===== config.mk =====
export PLATFORM = ihp-sg13g2
export DESIGN_NAME = rr_arbiter_8_enc
export DESIGN_NICKNAME = d
export VERILOG_FILES = /design/src/rtl/rr_arbiter_8_enc.sv
export SDC_FILE = /design/constraint.sdc
export NUM_CORES = 1
export LEC_CHECK = 0
export ABC_CLOCK_PERIOD_IN_PS = 2300
export BUFFER_PORTS_ARGS = -buffer_cell sg13g2_buf_4
export CORE_UTILIZATION = 65
export DETAILED_ROUTE_END_ITERATION = 7
export GPL_TIMING_DRIVEN = 0
export HOLD_SLACK_MARGIN = 0.08
export PLACE_DENSITY = 0.92
export SYNTH_ARGS = -nofsm -noshare
export SYNTH_HDL_FRONTEND = slang
export SYNTH_SLANG_ARGS = --single-unit

===== constraint.sdc =====
create_clock -name clk -period 2.3 [get_ports clk]
set_input_delay 0.23 -clock clk [delete_from_list [all_inputs] [get_ports clk]]
set_output_delay 0.23 -clock clk [all_outputs]
set_load 0.005 [all_outputs]

===== src/rtl/rr_arbiter_8_enc.sv =====
// Eight-requester round-robin arbiter with a binary-encoded grant index.
// A grant is held until done, until the owner drops its request, or until the hold timer expires.
module rr_arbiter_8_enc #(
  parameter int MAX_HOLD = 16
) (
  input  logic       clk,
  input  logic       rst_n,
  input  logic [7:0] req,
  input  logic       done,
  output logic [2:0] idx,
  output logic       idx_valid,
  output logic       timeout,
  output logic       busy
);

  localparam int CW = $clog2(MAX_HOLD + 1);

  typedef enum logic {IDLE, GRANT} state_t;

  state_t        state;
  logic [2:0]    last;
  logic [CW-1:0] hold_cnt;
  logic [2:0]    winner;
  logic [2:0]    cand;
  logic          found;
  logic          at_max;
  logic          end_grant;

  // Search from the requester after the last one served, wrapping through all eight.
  always_comb begin
    winner = last;
    cand   = '0;
    found  = 1'b0;
    for (int k = 1; k <= 8; k++) begin
      cand = last + 3'(k);
      if (!found && req[cand]) begin
        winner = cand;
        found  = 1'b1;
      end
    end
  end

  assign at_max    = (hold_cnt == CW'(MAX_HOLD));
  assign end_grant = done | ~req[idx] | at_max;

  always_ff @(posedge clk or negedge rst_n) begin
    if (!rst_n) begin
      state     <= IDLE;
      last      <= 3'd7;
      hold_cnt  <= '0;
      idx       <= '0;
      idx_valid <= 1'b0;
      timeout   <= 1'b0;
      busy      <= 1'b0;
    end else begin
      case (state)
        IDLE: begin
          timeout <= 1'b0;
          if (|req) begin
            idx       <= winner;
            idx_valid <= 1'b1;
            busy      <= 1'b1;
            hold_cnt  <= CW'(1);
            state     <= GRANT;
          end
        end
        GRANT: begin
          if (end_grant) begin
            idx_valid <= 1'b0;
            busy      <= 1'b0;
            last      <= idx;
            state     <= IDLE;
            // A voluntary release on the same edge takes precedence over the timer.
            timeout   <= at_max & ~done & req[idx];
          end else if (!at_max) begin
            hold_cnt  <= hold_cnt + CW'(1);
          end
        end
      endcase
    end
  end

endmodule

## Word level (Yosys, flattened, before mapping)

Index checks and enable logic that the tools add are counted.

| storage, ports and cells | value |
|---|---|
| register bits | 14 |
| input bits | 11 |
| output and inout bits | 6 |
| logic and storage cells | 99 |

| cells by class | value |
|---|---|
| add/sub/neg operators | 8 |
| magnitude comparators | 9 |
| equality and inequality tests | 5 |
| muxes and demuxes | 45 |
| bitwise logic cells | 7 |
| reductions and logical operators | 19 |

Operator list:

| cell | count |
|---|---|
| $lt A3 B4 Y1 const B | 9 |
| $bmux W1 S3 | 9 |
| $mux W3 | 8 |
| $mux W1 | 21 |
| $mux W5 | 3 |
| $add A3 B3 Y3 const B | 4 |
| $pmux W5 S2 | 1 |
| $reduce_or A8 Y1 | 1 |
| $logic_and A1 B1 Y1 | 7 |
| $logic_not A1 Y1 | 7 |
| $add A3 B2 Y3 const B | 2 |
| $ne A2 B2 Y1 const B | 3 |
| $pmux W1 S2 | 3 |
| $reduce_and A2 Y1 | 3 |
| $add A5 B1 Y5 const B | 1 |
| $eq A5 B5 Y1 const B | 1 |
| $add A3 B1 Y3 const B | 1 |
| $not A1 Y1 | 3 |
| $reduce_and A3 Y1 | 1 |
| $and A1 B1 Y1 | 2 |
| $ne A2 B1 Y1 const B | 1 |
| $or A1 B1 Y1 | 2 |

## Longest topological paths before layout

| depth | value |
|---|---|
| depth in word-level cells | 25 |
| mapped depth | 10 |
| depth with buffers taken out | 7 |

## Least setup slack after synthesis

Ideal clock, no wire load.

| path | value |
|---|---|
| kind | register -> register |
| start point | register last[0] |
| end point | register idx[1] |
| setup time | 0.125 ns |
| arrival time | 1.240 ns |
| data required time | 2.175 ns |
| path slack | 0.935 ns |
| cell stages (with the launch flop) | 9 |
| buffers on the path | 1 |
| clock period less this slack | 1.365 ns |
| cells stage by stage | dfrbpq_1 -> buf_16 -> mux2_1 -> mux2_1 -> a221oi_1 -> nand3_1 -> or4_1 -> nand4_1 -> nand3_1 |

| between the ends | value |
|---|---|
| word-level cells in the longest chain between the ends | 25 |
| elaborated cells on any way between the ends | 52 |
| those cells by class | add/sub (7); mux (31); reduce/logical (14) |

Ends and longest elaborated chain:

| element | RTL line | source |
|---|---|---|
| start: declaration | 21 | `logic [2:0] last;` |
| start signal: assignment | 71 | `last <= idx;` |
| $add A3 B1 Y3 | 35 | `cand = last + 3'(k);` |
| $bmux W1 S3 | 36 | `if (!found && req[cand]) begin` |
| $mux W1 (not written as such) | 36 |  |
| $mux W1 | 36 |  |
| $logic_not A1 Y1 | 36 |  |
| $logic_and A1 B1 Y1 | 36 |  |
| $mux W1 | 36 |  |
| $logic_not A1 Y1 | 36 |  |
| (+9 left out) | - |  |
| $logic_and A1 B1 Y1 | 36 |  |
| $mux W1 | 36 |  |
| $logic_not A1 Y1 | 36 |  |
| $logic_and A1 B1 Y1 | 36 |  |
| $mux W1 | 36 |  |
| $logic_not A1 Y1 | 36 |  |
| $logic_and A1 B1 Y1 | 36 |  |
| $mux W3 * | 36 |  |
| end signal: assignment | 60 | `idx <= winner;` |
| end: declaration | 10 | `output logic [2:0] idx,` |

Every way passes the cells marked *; elsewhere a longest branch is shown, timed or not. The select of a mux whose other input is x is not followed.
A chain may end at the register's enable or synchronous reset.

## Worst setup path after layout

Same ends and word-level chain as after synthesis.

==> qor.txt <==
Max Freq - 552 MHz
Vias - 1723
Final hold vios - 0
Crit end category - register
Ratio of final minimum period to clock period - 78.8%
TNS Setup - 0 ns
DP Area - 3290 sq um
Cts hold-fix bufs - 0
Design area - 3320 sq um
Area grow syn2layout - 10.0%
CTS Sinks - 14
Via-to-Cell Ratio - 7.39
Syn_area_per_cell - 14.9 sq um
Count of cell types in the netlist - 32
Hold slack - 0.282 ns
N_taps - 0
#FFs+latches synth - 14
Antenna violations before repair - 0
Lkg Pwr - 90.7 nW
Tmin final - 1.81 ns
Worst Max-Slew Pin Slew - 0.390 ns
Main synth FF type - dfrbpq_1
DRT antenna net count - 0
Post-CTS sizing - 0
Antenna Cells - 0
Wire length on Metal2 - 3070 microns
PD cells - 580 nW/um^2
Starting Density - 69.4%
Final core occ - 76.4%
Post-synth top area cell - dfrbpq_1
Area of the multi-input gates - 1920 sq um
Clk root buf - buf_2
Register Area - 686 sq um
Overall Global Routing Usage - 8.65%
CP max FO - 8
Net count after synthesis - 213
Core ar. - 4350 sq um
Outcome - completed
Port Buf Inserts - 10
Final GP Congestion - 0.492
Share of cells above drive strength 1 - 12.9%
Num CTS Buffers - 3
Most frequent cells in the layout - 22 x buf_1, 19 x o21ai_1, 19 x mux2_1
Worst Setup Start Kind - register
Setup Fix Bufs, Post-CTS - 0
DIE WIDTH - 103 microns
Metal3 WL post-DR - 2510 microns
Clock Path Buffers - 2
Tightest Hold Check Type - primary input to register
Largest cells by area after synthesis - dfrbpq_1 23%, mux2_1 11%, mux4_1 10%
CTS H-tree depth - 1
Final setup viols - 0
Total wire length - 6280 microns
Worst-skew pair later-pin latency - 0.17 ns
Worst Path Class, Setup - register to register
Routed wire per std cell - 26.9 microns
Die footprint - 10600 sq um
Die H - 103 microns
Row count - 17
Fin Clk Skew - 0.00460 ns
Register area share after synthesis - 22.7%
Global-route wire length before repair - 10600 microns
Cell Area, Synth - 3020 sq um
Pre-Repair DR Iteration Count - 4
Residual DRC count - 0
Fin. max-slew vios - 0
DPL Wire Length - 5160 microns
Slew headroom - 84.4%
Total grt overflow - 0
Commonest non-fill, non-tap cell in the layout - buf_1
CTS tree - built
Synth warn - 1
RSZ-0062 raised after global routing - no
Largest net degree at the start of global routing - 9
Share of the synthesized area in the top cell type - 22.7%
WP data arrival - 1.87 ns
Layout Nets - 246
Vias in the first global route - 1663
Worst path required time - 2.36 ns
Maximum VDD drop - 4.15 mV
Top Ports - 17
Metal4 WL - 693 microns
Synthesized instance count - 202
Maxcap violations - 0
Max-fanout violation count - 0
Number of DRC markers in iteration 0 - 191
Filler Cell Count - 179
Register clock-pin slew on the reported worst setup and hold paths - 0.07 ns
[critical path: stages, from the launching register on]
cell and delay, ns:
dfrbpq_1 0.25, buf_16 0.10, buf_1 0.21, mux2_1 0.22
mux2_1 0.12, a221oi_1 0.24, nand3_1 0.19, or4_1 0.23
nand4_1 0.05, nand3_1 0.08
[path summary, 6_finish.rpt]
check                        start       to  slack [ns]  depth (start not counted)
max reg2reg                last[0]   idx[1]        0.49                          9
min in group asynchronous    rst_n  last[2]        0.46                          2
min                           done  timeout        0.28                          3
max                        last[0]   idx[1]        0.49                          9
max in group asynchronous    rst_n   idx[0]        1.56                          3
min reg2reg                timeout  timeout        0.32                          2
[Yosys cell counts, drive strengths merged (6+ instances only)]
library cell,count
mux2,20
buf,19
o21ai,19
nor2,16
nand2,15
dfrbpq,14
inv,12
and2,10
a21oi,9
mux4,8
a22oi,7
nand3,7
nand4,6
[per-layer routing]
| layer | vias to the layer above | global-route usage, % | share of wire, % |
|---|---|---|---|
| Metal1 | 807 | - | - |
| Metal2 | 763 | 23.7 | 49 |
| Metal3 | 153 | 12.2 | 40 |
| Metal4 | 0 | 0.413 | 11 |
| Metal5 | - | 0 | 0 |
[cell type report]
| type | instances | share of cell area (%) |
|---|---|---|
| Timing Repair Buffer | 28 | 8.30 |
| Buffer | 19 | 10.5 |
| Multi-Input combinational cell | 157 | 57.8 |
| Inverter | 12 | 1.97 |
| Sequential cell | 14 | 20.6 |
| Clock buffer | 3 | 0.819 |
[report_power, final]
group          switching, mW  total, mW  internal, mW
Combinational          0.652       1.34         0.683
Clock                 0.0429     0.0691        0.0262
Sequential            0.0648      0.521         0.457
Total                  0.760       1.93          1.17
[registers in the layout (all words and copies together), names as in the netlist]
register,count
busy,1
timeout,1
last,3
state,1
hold_cnt,5
idx,3
[kinds of logic after synthesis]
family	after synthesis	share of synthesized area, %
multiplexers	28	22.2
buffers and inverters	31	13.7
XOR/XNOR	6	2.88
AO/OA/AOI/OAI	41	13.7
flip-flops	14	22.7
AND/OR/NAND/NOR	82	24.8
[per-stage QoR]
stage          cells  total power [mW]  setup WS [ns]
3_3_place_gp     212              1.74          0.789
2_1_floorplan    202              1.53          0.935
4_1_cts          233              1.91          0.495
6_report         233              1.93          0.487
3_5_place_dp     230              1.84          0.522
5_1_grt          233              2.07          0.333
Power figures use the tool's default switching activity.
